$ cat config.mk
export PLATFORM = ihp-sg13g2
export DESIGN_NAME = pixel_compositor
export DESIGN_NICKNAME = d
export VERILOG_FILES = /design/src/rtl/pixel_compositor.sv
export SDC_FILE = /design/constraint.sdc
export NUM_CORES = 1
export LEC_CHECK = 0
export ABC_AREA = 1
export BUFFER_PORTS_ARGS = -buffer_cell sg13g2_buf_1
export CORE_MARGIN = 20
export CORE_UTILIZATION = 51
export DETAILED_ROUTE_END_ITERATION = 10
export GPL_TIMING_DRIVEN = 1
export PLACE_DENSITY = 0.9
export RECOVER_POWER = 50
export SYNTH_ARGS = -nofsm -noshare
export SYNTH_HDL_FRONTEND = slang
export SYNTH_SLANG_ARGS = --single-unit
$ cat constraint.sdc
create_clock -name pixel_clk_in -period 2.4 [get_ports pixel_clk_in]
set_input_delay 0.36 -clock pixel_clk_in [delete_from_list [all_inputs] [get_ports pixel_clk_in]]
set_output_delay 0.36 -clock pixel_clk_in [all_outputs]
set_load 0.02 [all_outputs]
$ cat src/rtl/pixel_compositor.sv
// Final video stage: re-aligns counter/background/sprite layers and syncs, resolves priority,
// applies a per-frame brightness fade. Fade logic present only with `PIXEL_COMPOSITOR_FADE_EN.
module pixel_compositor #(
    parameter int unsigned BG_LATENCY     = 4,
    parameter int unsigned SPRITE_LATENCY = 2,
    parameter logic [11:0] SPRITE_KEY     = 12'hF0F,
    parameter logic [11:0] BACKDROP       = 12'h000
) (
    input  logic        pixel_clk_in,
    input  logic        rst_in,
    input  logic [10:0] hcount_in,
    input  logic [9:0]  vcount_in,
    input  logic        hsync_in,
    input  logic        vsync_in,
    input  logic        blank_in,
    input  logic [11:0] counter_pixel_in,
    input  logic [11:0] bg_pixel_in,
    input  logic [11:0] sprite_pixel_in,
    input  logic        fade_out_in,
    input  logic        fade_in_in,
    output logic [11:0] rgb_out,
    output logic        hsync_out,
    output logic        vsync_out,
    output logic        blank_out,
    output logic        fade_busy_out,
    output logic        fade_done_out
);

    localparam int unsigned SPR_DLY = BG_LATENCY - SPRITE_LATENCY;

    logic [11:0]           cnt_dly [BG_LATENCY];
    logic [BG_LATENCY-1:0] hs_dly;
    logic [BG_LATENCY-1:0] vs_dly;
    logic [BG_LATENCY-1:0] bl_dly;
    logic [11:0]           spr_al;
    logic [11:0]           mix;
    logic [11:0]           scaled;

    always_ff @(posedge pixel_clk_in or posedge rst_in) begin
        if (rst_in) begin
            for (int unsigned i = 0; i < BG_LATENCY; i++) begin
                cnt_dly[i] <= '0;
            end
            hs_dly <= '1;
            vs_dly <= '1;
            bl_dly <= '1;
        end else begin
            cnt_dly[0] <= counter_pixel_in;
            hs_dly[0]  <= hsync_in;
            vs_dly[0]  <= vsync_in;
            bl_dly[0]  <= blank_in;
            for (int unsigned i = 1; i < BG_LATENCY; i++) begin
                cnt_dly[i] <= cnt_dly[i-1];
                hs_dly[i]  <= hs_dly[i-1];
                vs_dly[i]  <= vs_dly[i-1];
                bl_dly[i]  <= bl_dly[i-1];
            end
        end
    end

    generate
        if (SPR_DLY == 0) begin : g_spr_direct
            assign spr_al = sprite_pixel_in;
        end else begin : g_spr_delay
            logic [11:0] spr_dly [SPR_DLY];
            always_ff @(posedge pixel_clk_in or posedge rst_in) begin
                if (rst_in) begin
                    for (int unsigned i = 0; i < SPR_DLY; i++) begin
                        spr_dly[i] <= '0;
                    end
                end else begin
                    spr_dly[0] <= sprite_pixel_in;
                    for (int unsigned i = 1; i < SPR_DLY; i++) begin
                        spr_dly[i] <= spr_dly[i-1];
                    end
                end
            end
            assign spr_al = spr_dly[SPR_DLY-1];
        end
    endgenerate

    // bg_pixel_in is the slowest layer and arrives already aligned
    always_comb begin
        mix = BACKDROP;
        if (spr_al != SPRITE_KEY) begin
            mix = spr_al;
        end else if (bg_pixel_in != 12'h000) begin
            mix = bg_pixel_in;
        end else if (cnt_dly[BG_LATENCY-1] != 12'h000) begin
            mix = cnt_dly[BG_LATENCY-1];
        end
    end

`ifdef PIXEL_COMPOSITOR_FADE_EN
    typedef enum logic [1:0] {IDLE, FADE_OUT, DARK, FADE_IN} fade_state_t;

    fade_state_t state;
    logic [4:0]  level;
    logic        vsync_prev;
    logic        frame_tick;
    logic        unused_inputs;

    assign frame_tick    = vsync_prev & ~vsync_in;
    assign unused_inputs = ^{hcount_in, vcount_in};

    function automatic logic [3:0] scale(input logic [3:0] c, input logic [4:0] l);
        logic [7:0] p;
        p = 8'(c) * 8'(l);
        return 4'(p >> 4);
    endfunction

    // A request seen on a tick cycle only changes direction; stepping resumes next tick
    always_ff @(posedge pixel_clk_in or posedge rst_in) begin
        if (rst_in) begin
            state         <= IDLE;
            level         <= 5'd16;
            vsync_prev    <= 1'b1;
            fade_busy_out <= 1'b0;
            fade_done_out <= 1'b0;
        end else begin
            vsync_prev    <= vsync_in;
            fade_done_out <= 1'b0;
            unique case (state)
                IDLE: begin
                    if (fade_out_in) begin
                        state         <= FADE_OUT;
                        fade_busy_out <= 1'b1;
                    end
                end
                FADE_OUT: begin
                    if (fade_in_in && !fade_out_in) begin
                        state <= FADE_IN;
                    end else if (frame_tick) begin
                        level <= level - 5'd1;
                        if (level == 5'd1) begin
                            state         <= DARK;
                            fade_busy_out <= 1'b0;
                            fade_done_out <= 1'b1;
                        end
                    end
                end
                DARK: begin
                    if (fade_in_in && !fade_out_in) begin
                        state         <= FADE_IN;
                        fade_busy_out <= 1'b1;
                    end
                end
                FADE_IN: begin
                    if (fade_out_in) begin
                        state <= FADE_OUT;
                    end else if (frame_tick) begin
                        level <= level + 5'd1;
                        if (level == 5'd15) begin
                            state         <= IDLE;
                            fade_busy_out <= 1'b0;
                            fade_done_out <= 1'b1;
                        end
                    end
                end
                default: begin
                    state <= IDLE;
                end
            endcase
        end
    end

    assign scaled = {scale(mix[11:8], level), scale(mix[7:4], level), scale(mix[3:0], level)};
`else
    logic unused_inputs;

    assign unused_inputs = ^{hcount_in, vcount_in, fade_out_in, fade_in_in};
    assign scaled        = mix;
    assign fade_busy_out = 1'b0;
    assign fade_done_out = 1'b0;
`endif

    always_ff @(posedge pixel_clk_in or posedge rst_in) begin
        if (rst_in) begin
            rgb_out   <= '0;
            hsync_out <= 1'b1;
            vsync_out <= 1'b1;
            blank_out <= 1'b1;
        end else begin
            rgb_out   <= bl_dly[BG_LATENCY-1] ? 12'h000 : scaled;
            hsync_out <= hs_dly[BG_LATENCY-1];
            vsync_out <= vs_dly[BG_LATENCY-1];
            blank_out <= bl_dly[BG_LATENCY-1];
        end
    end

endmodule

==> results by stage, run 1 <==
Outcome:
- The run finished, with violations left.
- The checks that failed: fanout limit.

Placed design:
- Port buffering added between 50 and 60 buffers.
- The congestion estimate from routability-driven global placement came to 0.523.
- The worst slack at placement is 1.07 ns.
- The total half-perimeter wirelength after legalization and detailed placement is 4820 um.
- The number of placed instances, taps included, is roughly 260.

Critical path:
- The number of buffer and inverter instances along the worst setup path is 2.
- STA puts the critical path data arrival time at between 0.6 and 0.7 ns.
- The worst setup path is launched from a register.
- By startpoint and endpoint, the worst setup path is classified as register to primary output.
- STA puts the critical path data required time at 2.04 ns.
- Along the worst path, the maximum fanout reaches 1.
- The worst setup path is captured at a primary output.
- Traced cell by cell, the critical path runs through inv_1 -> buf_1.
- For this run, the slowest stage of the critical path takes between 0.15 and 0.2 ns.
- The worst-path cell with the longest stage delay is sg13g2_dfrbpq_1.
- The family with the most delay on the worst path is flip-flops.

STA:
- The final critical delay including setup and external delays is 1.02 ns.
- Once routing completed, OpenROAD measured the worst setup slack at 1.38 ns.
- The normalized max-slew margin is between 90 and 100%.
- The count of final max-slew check failures is 0.
- The number of hold violations in the final report is 0.
- At the pin with the least slew margin, the transition time is around 0.24 ns.
- The final critical-path share of the clock period is 42.4%.
- Between clock sinks in the finished design, the worst skew comes to 0.00435 ns.
- The max-fanout violation count is 1.
- Setup repair after global routing left no endpoint under its margin.
- Setup total negative slack on the finished layout was measured at 0 ns.
- The number of failing setup endpoints in the final timing report is 0.
- The top achievable clock speed is 984 MHz.

Routing:
- After detailed routing, the average wire length per cell comes to 22.9 um.
- The first detailed-routing pass ran for 4 iterations.
- The final layout contains routed wiring with a total length of 6520 um.
- For this run, design rule violations remaining after detail routing come to 0.
- The detailed router placed 1443 vias in this run.
- Once detail routing completed, the nets flagged for antenna violations numbered 0.
- The via density per instance is 5.06.
- In this run, the number of DRC markers left after iteration 0 of detailed routing was 67.

Synthesis:
- The sequential element share of the synthesized area is approximately 87%.
- After technology mapping, the gate count stands at about 190.
- The total number of yosys warnings is 1.
- The number of synthesized register bits is 99.
- Multiplexer cells account for 0% of the synthesized area.
- The cell area after synthesis is 0.00559 sq mm.
- The synthesized netlist devotes between 2 and 2.5% of its cell area to compound gates.
- The number of distinct library cells after synthesis is 17.
- By area, the combinational part of the netlist is dominated by simple AND/OR/NAND/NOR gates.
- The simple-gate portion of the synthesized area is 8.28%.
- The average footprint of a synthesized cell is 29.9 sq um.
- Summing the areas of all xor and xnor instances in the mapped netlist gives 0% of the synthesized area.

Final layout:
- The count of antenna diodes in the layout is 0.
- The number of standard cells in the final layout excluding fillers is 285.
- The number of fill cells in the layout is 460.
- In the final layout, the share of cells above drive strength 1 is between 10% and 20%.
- Relative to the synthesized area, the layout overhead comes to 16.8%.
- The final core utilization is 63.8%.
- The post-layout net count is 338.

Floorplan:
- For this configuration, the core starts out at a cell density of 54.6%.
- The die extent in y is about 140 um.
- The number of well taps is 0.
- In this run the standard cell core region covers 0.0102 sq mm.
- The I/O pin count is 81.
- The width of the die is 145 um.
- The die covers 0.0209 sq mm.
- The floorplan has 26 rows.

GRT:
- The number of antenna violations at the first check in global routing is 0.
- The all-layer global routing usage is 4.62%.
- The residual overflow from global routing is 0.
- The maximum number of pins on one net before global-route repair is 17.
- The first global-routing pass estimated 10200 um of wire.
- The via count of the first global-routing pass is 1490.

Worst hold path:
- The worst hold path class is primary input to register.

CTS:
- TritonCTS built the clock tree.
- The H-tree generated during clock tree synthesis spans 4 levels.
- For this design, the CTS-stage hold fixing added 0 buffers.
- The worst-case clock buffer depth is 2.
- In this run, post-CTS repair resized a total of 0 instances.
- The clock root buffer is sg13g2_buf_4.
- For the worst-skew pair, the clock arrives at the later sink with an insertion delay of 0.34 ns.
- The clock transition at the register clock pins on the worst setup and hold paths after CTS is 0.03 ns.
- The total clock buffers created by CTS is 17.
- For this design, the sink count on the clock tree is 99.
- After clock tree synthesis, the setup repair step added 0 buffers.

Power and ir drop:
- The power density over cell area is about 500 mW/mm^2.
- The leakage power is 277 nW.
- The design draws 3.24 mW.
- The maximum vdd ir drop is 2.39 mV.

Job:
- The tool flagged a number of max-cap violations equal to 0.
[path summary, 6_finish.rpt]
path	start	endpoint	slack [ns]	cells after the start
worst max-delay path	hsync_out	hsync_out	1.38	2
worst max register to register	spr_al[3]	rgb_out[0]	1.39	5
max in group asynchronous	rst_in	blank_out	1.43	5
worst min-delay path	counter_pixel_in[5]	cnt_dly[41]	0.1	1
min in group asynchronous	rst_in	hs_dly[2]	0.31	2
worst min register to register	hs_dly[1]	hs_dly[2]	0.19	0
[Yosys cell counts (all sizes together)]
master / count / share of area [%]
dfrbpq: 99 / 87
nand2: 28 / 4.2
inv: 18 / 1.9
nor2: 16 / 2.4
a21oi: 12 / 2.0
buf: 4 / 0.81
nand3: 4 / 0.65
and2: 2 / 0.32
nand4: 2 / 0.39
nor3: 1 / 0.29
tielo: 1 / 0.13
[per-layer routing]
| metal | GRT usage, % | routed length (um) | share of wire [%] |
|---|---|---|---|
| Metal5 | 0 | 0 | 0 |
| Metal4 | 0.175 | 94 | 1.4 |
| Metal3 | 6.67 | 2750 | 42 |
| Metal2 | 12.4 | 3680 | 56 |
[through the flow]
step | instance area (sq um) | hold WS (ns)
2_1_floorplan | 5600 | 0.184
3_3_place_gp | 6070 | 0.184
3_5_place_dp | 6070 | 0.184
5_1_grt | 6530 | 0.0649
4_1_cts | 6530 | 0.0869
6_report | 6530 | 0.0996
[layout by cell type (no fill, tap or decap), types with 2 or more instances in the layout]
cell             synthesis  routed
sg13g2_nand2_1          19      19
sg13g2_nand4_1           2       2
sg13g2_tielo             1       2
sg13g2_nand2_2           9       9
sg13g2_dfrbpq_1         99      99
sg13g2_inv_1            14      27
sg13g2_buf_1             3      71
sg13g2_nor2_2            5       5
sg13g2_and2_1            2       2
sg13g2_buf_8             1      16
sg13g2_nor2_1           11      11
sg13g2_nand3_1           4       4
sg13g2_a21oi_1          11      11
sg13g2_inv_2             3       3
[cell families (layout without fill, tap and decap cells)]
group,count (synthesis),count (layout)
simple gates,53,53
other cells,1,2
flops,99,99
compound gates,12,12
buf+inv,22,119
[area by class of cell]
class                      instances  area [sq um]  share of cell area [%]
sequential                        99          4850                    74.3
tie                                2          14.5                   0.222
inverter                          18           109                    1.67
clock inverter                    13          70.8                    1.08
multi-input combinational         65           577                    8.84
timing repair buffer              71           515                    7.89
clock buffer                      17           392                    6.00
[flip-flops by register name, summed over array words and instances (netlist names)]
register and flops:
cnt_dly 48, g_spr_delay.spr_dly 12, rgb_out 12, spr_al 12, bl_dly 4, hs_dly 4
vs_dly 4, blank_out 1, hsync_out 1, vsync_out 1
[report_power, final]
| part | internal (mW) | switching [mW] |
|---|---|---|
| logic | 0.0230 | 0.0468 |
| registers | 2.26 | 0.0122 |
| clock network | 0.519 | 0.379 |
Power figures use the tool's default switching activity.
==> inputs of run 2 (changes only) <==
Clock period 2.4 ns to 1.04 ns, I/O delays scaled along.
==> run 2 against run 1 <==
Effect of this change: the flow still finishes with violations (fanout limit); sequential share of layout area is 5.2 points lower; flip-flop and latch count stayed put; combinational power grew to 3.2 times the previous value; critical endpoint is now rgb_out[4]; largest power group unchanged.
==> results by stage, run 2 (synthesis gave the netlist of run 1 again) <==
Worst hold path:
- The worst hold path passes through 3 cells.
- The worst hold path class is primary input to register.

STA:
- The count of final max-slew check failures was 0.
- The normalized max-slew margin is between 90% and 100%.
- For the pin with the worst max-slew slack, the measured transition is roughly 0.24 ns.
- The max-fanout violation count is 1.
- Setup violations remaining at the end of the flow were counted as 0.
- Timing would allow up to 1070 MHz.
- The final setup TNS is 0 ns.
- Dividing the final minimum period by the clock period gives 90.2%.
- After layout, the worst setup slack is 0.102 ns.
- Setup repair after global routing left no endpoint under its margin.
- The clock arrives with ~0.0035 ns of skew.
- The routed design could run at a clock period as short as 0.938 ns.
- Final hold analysis gives a worst-case slack of roughly 0.04 ns.
- The number of hold violations in the final report was 0.

Routing:
- Across all layers, the routed design uses ~1600 vias.
- The first detailed-routing pass ran for 4 iterations.
- The routed length per placed instance is 22.8 um.
- The total wirelength of the detailed-routed design is 7240 um.
- The detail route stage leaves a number of antenna-violating nets equal to 0.
- Dividing the detail-routed via count by the number of cells gives slightly above 5.
- After the first detailed-routing iteration, the DRC count stood at 57.
- For this run, design rule violations remaining after detail routing come to 0.

Job:
- Max-cap violations in this run came to 0.

Outcome:
- The checks that failed: fanout limit.
- The flow ran to the end, but the final reports show violations.

GRT:
- The first global-routing pass estimated 11500 um of wire.
- Global routing used 13.8% of the available Metal2 tracks.
- The global-route Metal3 utilization is 7.21%.
- In this run the most used layer during global routing was Metal2.
- The via count of the first global-routing pass is 1731.
- For this run, the total global-route usage over all layers was measured as a little over 5%.
- The number of antenna violations at the first check in global routing came to 0.
- The global-route track usage on Metal4 is 0%.
- Entering global routing, the biggest net connects 17 pins.
- The residual overflow from global routing is 0.

CTS:
- TritonCTS built the clock tree.
- The total clock buffers created by CTS is 17.
- The level count of the clock H-tree is 4.
- The worst-case clock buffer depth is 2.
- Clock tree synthesis found a total of 99 sinks.
- Clock-pin slew was measured on the worst setup and hold paths at 0.04 ns.
- In this run the clock root is driven by a sg13g2_buf_4.
- Post-CTS repair changed the size of 0 cells.
- At the later pin of the worst-skew pair, clock insertion delay measures 0.33 ns.

Critical path:
- Along the worst path, the maximum fanout reaches 4.
- The required arrival time at the worst endpoint is 1.24 ns.
- The kind of start point of the critical path is a register.
- The reg2reg setup slack is slightly above 0.1 ns.
- The critical path start-end classification is register to register.
- The data arrival time of the worst path is 1.14 ns.
- The number of cells on the worst reg-to-reg path is 6.
- The critical path endpoint category is a register.

Final layout:
- The share of post-route cells with drive strength above 1 is about an eighth.
- The layout overhead on the synthesized area is 25.6%.
- The largest register by flop count is cnt_dly.
- Summing all non-filler instances in the final layout gives an area of 0.00702 sq mm.
- For this run, the post-layout net count is 371.
- The register with the most flip-flops in the layout has 48 of them.
- 0 antenna diodes ended up in the layout.
- The library cells used most frequently in the layout, excluding fill and tap cells, are sg13g2_dfrbpq_1, sg13g2_buf_1, sg13g2_inv_1, sg13g2_dlygate4sd3_1, sg13g2_nand2_1.
- The library cell used most frequently in the layout, excluding fill and tap cells, is sg13g2_dfrbpq_1.

Floorplan:
- The placeable core region is 0.0102 sq mm.
- The number of well taps is 0.
- For this configuration, the core starts out at a cell density of 54.6%.
- The full die area is between 0.02 and 0.025 sq mm.
- The die extent in y is 145 um.
- Measured along the x axis, the die boundary spans 145 um.
- After floorplanning, the core was divided into 26 placement rows.
- For this design the top-level I/O count stands at between 80 and 90.

Placed design:
- Once detailed placement completed, the half-perimeter wirelength came to around 5200 um.
- The worst slack at placement is 0.0445 ns.
- In this run the tool buffered the top-level ports with 55 buffer cells.
- Routability-driven placement finished with a final weighted congestion of 0.514.
- Once placement finished, the instance area stood at about 0.0061 sq mm.

Power and ir drop:
- The leakage power is 258 nW.
- Overall power consumption after layout is estimated at 7.55 mW.
- For this design the ratio of total power to cell area is roughly 1100 mW/mm^2.
- The maximum vdd ir drop is 5.47 mV.
-- run 2: cell count changes in the layout (fill, tap and decap cells not counted), sizes merged --
cell         delta
buf             +6
dlygate4sd3    +27
-- run 2: layout make-up --
| type | count | area, sq um |
|---|---|---|
| clock buffer | 17 | 392 |
| timing repair buffer | 104 | 1010 |
| inverter | 18 | 109 |
| clock inverter | 13 | 70.8 |
| fill | 418 | 3220 |
| multi-input combinational | 65 | 577 |
| sequential | 99 | 4850 |
| tie | 2 | 14.5 |
-- run 2: repair_timing --
action | CTS | global route
hold buffers | 27 | 0
setup buffers | 0 | 1
endpoints found under the setup margin | 0 | 2
hold endpoints to repair | 27 | 0
-- run 2: stage by stage --
| step | std cells | util, % |
|---|---|---|
| floorplan | 188 | - |
| global placement | 260 | 59.9 |
| detailed placement | 260 | 59.9 |
| CTS | 317 | 68.7 |
| global route | 318 | 68.6 |
| finish | 318 | 68.6 |
-- run 2: worst max-delay path: stages (launching register included) --
cell	delay, ns
sg13g2_dfrbpq_1	0.18
sg13g2_inv_2	0.03
sg13g2_nand4_1	0.17
sg13g2_nor3_2	0.17
sg13g2_buf_2	0.14
sg13g2_nand2_1	0.06
sg13g2_a21oi_1	0.07
-- run 2: power breakdown --
part	internal, mW	switching, mW	total, mW
Clock	1.20	0.879	2.08
Sequential	5.22	0.0318	5.25
Combinational	0.110	0.116	0.226
-- run 2: path summary, 6_finish.rpt --
path                           startpoint                      end
hold / removal             bg_pixel_in[3]               rgb_out[3]
min in group asynchronous          rst_in  g_spr_delay.spr_dly[21]
setup reg to reg                spr_al[6]               rgb_out[4]
max in group asynchronous          rst_in              cnt_dly[23]
setup / recovery                spr_al[6]               rgb_out[4]
hold reg to reg               cnt_dly[47]              cnt_dly[35]
-- run 2: per-layer routing --
| layer | wire [um] | up-vias |
|---|---|---|
| Metal5 | 0 | - |
| Metal1 | - | 913 |
| Metal4 | 123 | 0 |
| Metal3 | 2840 | 23 |
| Metal2 | 4280 | 675 |
==> inputs of run 3 (changes only) <==
Settings changed: ABC_AREA 1 to default, MAX_ROUTING_LAYER from default to Metal4.
==> run 3 against run 2 <==
Effect of this change: the flow still finishes with violations (fanout limit); critical path depth fell by 1; count of clock-buffer cells in the layout unchanged; wire length increased by 5.9%; first-iteration DRC count increased by 12%; die area is 1.2% higher; highest routed layer unchanged; via count is 12% higher; final cell count up 1.3%; setup slack got worse by 0.020 ns; register-to-register slack worse by 0.02 ns.
==> results by stage, run 3 <==
Final layout:
- In the final design database the tool counted approximately 380 nets.
- The register with the most flip-flops in the final layout is cnt_dly.
- The area of the multi-input gates is 708 sq um.
- The final core utilization is 66.7%.
- The sequential cells in the finished layout cover a total of a little under 0.005 sq mm.
- The layout overhead on the synthesized area is 25.9%.
- The library cell used most frequently in the layout, excluding fill and tap cells, is sg13g2_dfrbpq_1.
- The number of fill cells in the layout is 468.
- In the final layout, the share of cells above drive strength 1 is 7.45%.
- The flip-flop count of the largest register, all copies and words added is 48.
- Leaving out fill and tap cells, the most frequent cells in the layout are sg13g2_dfrbpq_1, sg13g2_buf_1, sg13g2_dlygate4sd3_1.
- The number of antenna diodes in the final layout is 0.

Routing:
- The routed length per placed instance is roughly 24 um.
- In the routed layout, each cell is associated on average with a via count of about 5.6.
- The number of nets with antenna violations after routing is 0.
- The routed design has roughly 7700 um of wire.
- The number of detailed-route iterations in the first pass is 4.
- For this run, design rule violations remaining after detail routing come to 0.
- The first routing iteration left 64 violations.
- The routed layout has 1797 vias.

Critical path:
- STA puts the critical path data required time at 1.25 ns.
- The peak fanout along the critical path is 8.
- The critical path endpoint category is a register.
- In this run the critical register-to-register path is captured at rgb_out[10].
- The reg2reg setup slack is slightly above 0.08 ns.
- The number of cells on the worst reg-to-reg path is 5.
- The data arrival time of the worst path is 1.17 ns.
- The critical path start-end classification is register to register.
- The startpoint of the lowest-slack register-to-register path is spr_al[11].
- The worst setup path is launched from a register.

Floorplan:
- The full die area is 0.0212 sq mm.
- During tapcell insertion the tool placed 0 well taps.
- During I/O placement, the number of pins put on the boundary was 81.
- The region available for standard cell placement spans 0.0107 sq mm.
- The initial standard-cell utilization of the core is about 53%.
- The floorplan step set the die height to 146 um.
- The width of the die is roughly 150 um.
- After floorplanning, the core was divided into 27 placement rows.

GRT:
- The first global-routing pass estimated 12100 um of wire.
- Entering global routing, the biggest net connects 17 pins.
- The residual overflow from global routing is 0.
- The number of antenna violations at the first check in global routing is 0.
- The via count of the first global-routing pass was 1779.
- Global routing consumed, over all layers together, between 7 and 8% of the routing resources.

CTS:
- The level count of the clock H-tree is 4.
- After clock tree synthesis, the clock-pin slew on the worst setup and hold paths is 0.04 ns.
- The CTS tree is done.
- The clock sink count is slightly below 100.
- The clock root buffer is sg13g2_buf_4.
- Buffers inserted during clock tree synthesis total 17.
- The setup fix buffers added after clock tree synthesis is 0.
- Counting along the longest clock path gives a buffer depth of 2.
- At the later pin of the worst-skew pair, clock insertion delay measures between 0.3 and 0.4 ns.

Synthesis:
- The sequential element share of the synthesized area is 85.4%.
- The dominant register cell in the synthesized netlist is sg13g2_dfrbpq_1.
- The gate count of the mapped netlist is 190.
- By instance count, the leading cell after synthesis is sg13g2_dfrbpq_1.
- Counting distinct cell types in the post-synthesis netlist gives 20.
- Synthesis inferred 99 register bits.
- The cell area after synthesis is 0.00568 sq mm.
- For this run, the number of Yosys warnings is 1.
- After synthesis, the cell types taking the most area are sg13g2_dfrbpq_1, sg13g2_nand3b_1, sg13g2_nand4_1.
- In this run the biggest area consumer among cell types represents between 80% and 90% of the synthesized area.
- The average footprint of a synthesized cell is 29.9 sq um.
- After synthesis, the most frequently instantiated cells are sg13g2_dfrbpq_1, sg13g2_nand2_1, sg13g2_inv_1.
- The synthesized design spends more area on one cell type than any other, namely sg13g2_dfrbpq_1.

Outcome:
- The final reports fail on fanout limit.
- The run finished, with violations left.

STA:
- The max-fanout violation count is 1.
- The final critical-path share of the clock period is 92.2%.
- The number of failing setup endpoints in the final timing report is 0.
- Setup repair after global routing left no endpoint under its margin.
- The count of final max-slew check failures is 0.
- On the final layout, the worst clock skew is between 0.003 and 0.004 ns.
- Headroom to the max-slew limit came out at 86.5%.
- Counting I/O delays and the setup requirement, the final critical path takes ~0.96 ns.
- The number of hold violations in the final report was 0.
- The top achievable clock speed is approximately 1000 MHz.
- At the pin with the least slew margin, the transition time is about 0.34 ns.
- The final worst setup slack is around 0.082 ns.

Placed design:
- Input and output buffers added on the ports amount to 55.
- The total half-perimeter wirelength after legalization and detailed placement is 5480 um.
- The congestion estimate from routability-driven global placement came to approximately 0.65.
- The worst slack at placement is -0.0223 ns.

Power and ir drop:
- The analysis attributes to cell leakage a power of between 200 and 300 nW.
- Power spread over the standard cell area amounts to 1060 mW/mm^2.
- The worst-case IR drop observed on VDD is 5.82 mV.

Worst hold path:
- The startpoint of the lowest-slack hold path is bg_pixel_in[4].
- The destination of the worst hold path is rgb_out[4].
- Counting instances, the worst hold path has a depth of 3.
- The path class of the tightest hold or removal check is primary input to register.

Job:
- The count of maximum capacitance violations is 0.
[run 3: cell types whose count changed after synthesis, moves of 5 or more]
cell and change:
sg13g2_nor3_1 +9, sg13g2_nor2_2 -5, sg13g2_nand2_2 -9, sg13g2_nand4_1 +7, sg13g2_nand2_1 -6, sg13g2_nor2_1 -10, sg13g2_nand3b_1 +8, sg13g2_nor4_1 +5
[run 3: routing by layer]
layer / routed length [um] / GRT usage, % / vias up
Metal1: - / - / 974
Metal2: 4140 / 13.5 / 776
Metal3: 3300 / 8.08 / 47
Metal4: 230 / 0.109 / 0
Metal5: 0 / - / -
[run 3: what timing repair did]
action / CTS / global route
resized for setup: 0 / 2
hold endpoints to repair: 27 / 0
hold buffers: 27 / 0
setup endpoints to repair: 0 / 4
[run 3: stage by stage]
step | instance area (sq um) | setup TNS (ns) | hold slack [ns] | power [mW] | std cells
2_1_floorplan | 5690 | 0 | 0.184 | 5.37 | 191
3_3_place_gp | 6270 | 0 | 0.184 | 5.47 | 265
3_5_place_dp | 6270 | -0.0223 | 0.184 | 5.48 | 265
4_1_cts | 7180 | 0 | 0.0218 | 7.63 | 322
5_1_grt | 7150 | 0 | 0.0120 | 7.78 | 322
6_report | 7150 | 0 | 0.0293 | 7.57 | 322
[run 3: worst max-delay path by stage]
stage | startpoint | endpoint | cells past startpoint
3_3_place_gp | bg_pixel_in[9] | rgb_out[10] | 6
6_report | spr_al[11] | rgb_out[10] | 5
4_1_cts | spr_al[11] | rgb_out[10] | 5
5_1_grt | spr_al[11] | rgb_out[10] | 5
3_5_place_dp | bg_pixel_in[9] | rgb_out[10] | 6
2_1_floorplan | bg_pixel_in[9] | rgb_out[0] | 4
[run 3: final cells by class]
| cell class | instances | area share [%] |
|---|---|---|
| Tie cell | 2 | 0.203 |
| Multi-Input combinational cell | 71 | 9.89 |
| Clock inverter | 13 | 0.989 |
| Inverter | 12 | 0.913 |
| Timing Repair Buffer | 108 | 14.7 |
| Sequential cell | 99 | 67.8 |
| Clock buffer | 17 | 5.48 |
[run 3: cells by family after synthesis]
group / synth area share [%]
other cells: 0.128
compound gates: 1.28
buf+inv: 2.04
simple gates: 11.2
flops: 85.4
[run 3: report_power, final]
part	internal [mW]	switching, mW
Sequential	5.22	0.0290
Clock	1.20	0.876
Combinational	0.121	0.128
[run 3: worst max-delay path, cell delays in order, from the launching register on]
cell,delay [ns]
sg13g2_dfrbpq_1,0.20
sg13g2_nor2b_1,0.14
sg13g2_nand4_1,0.13
sg13g2_buf_2,0.14
sg13g2_nor3_1,0.13
sg13g2_a21oi_1,0.10
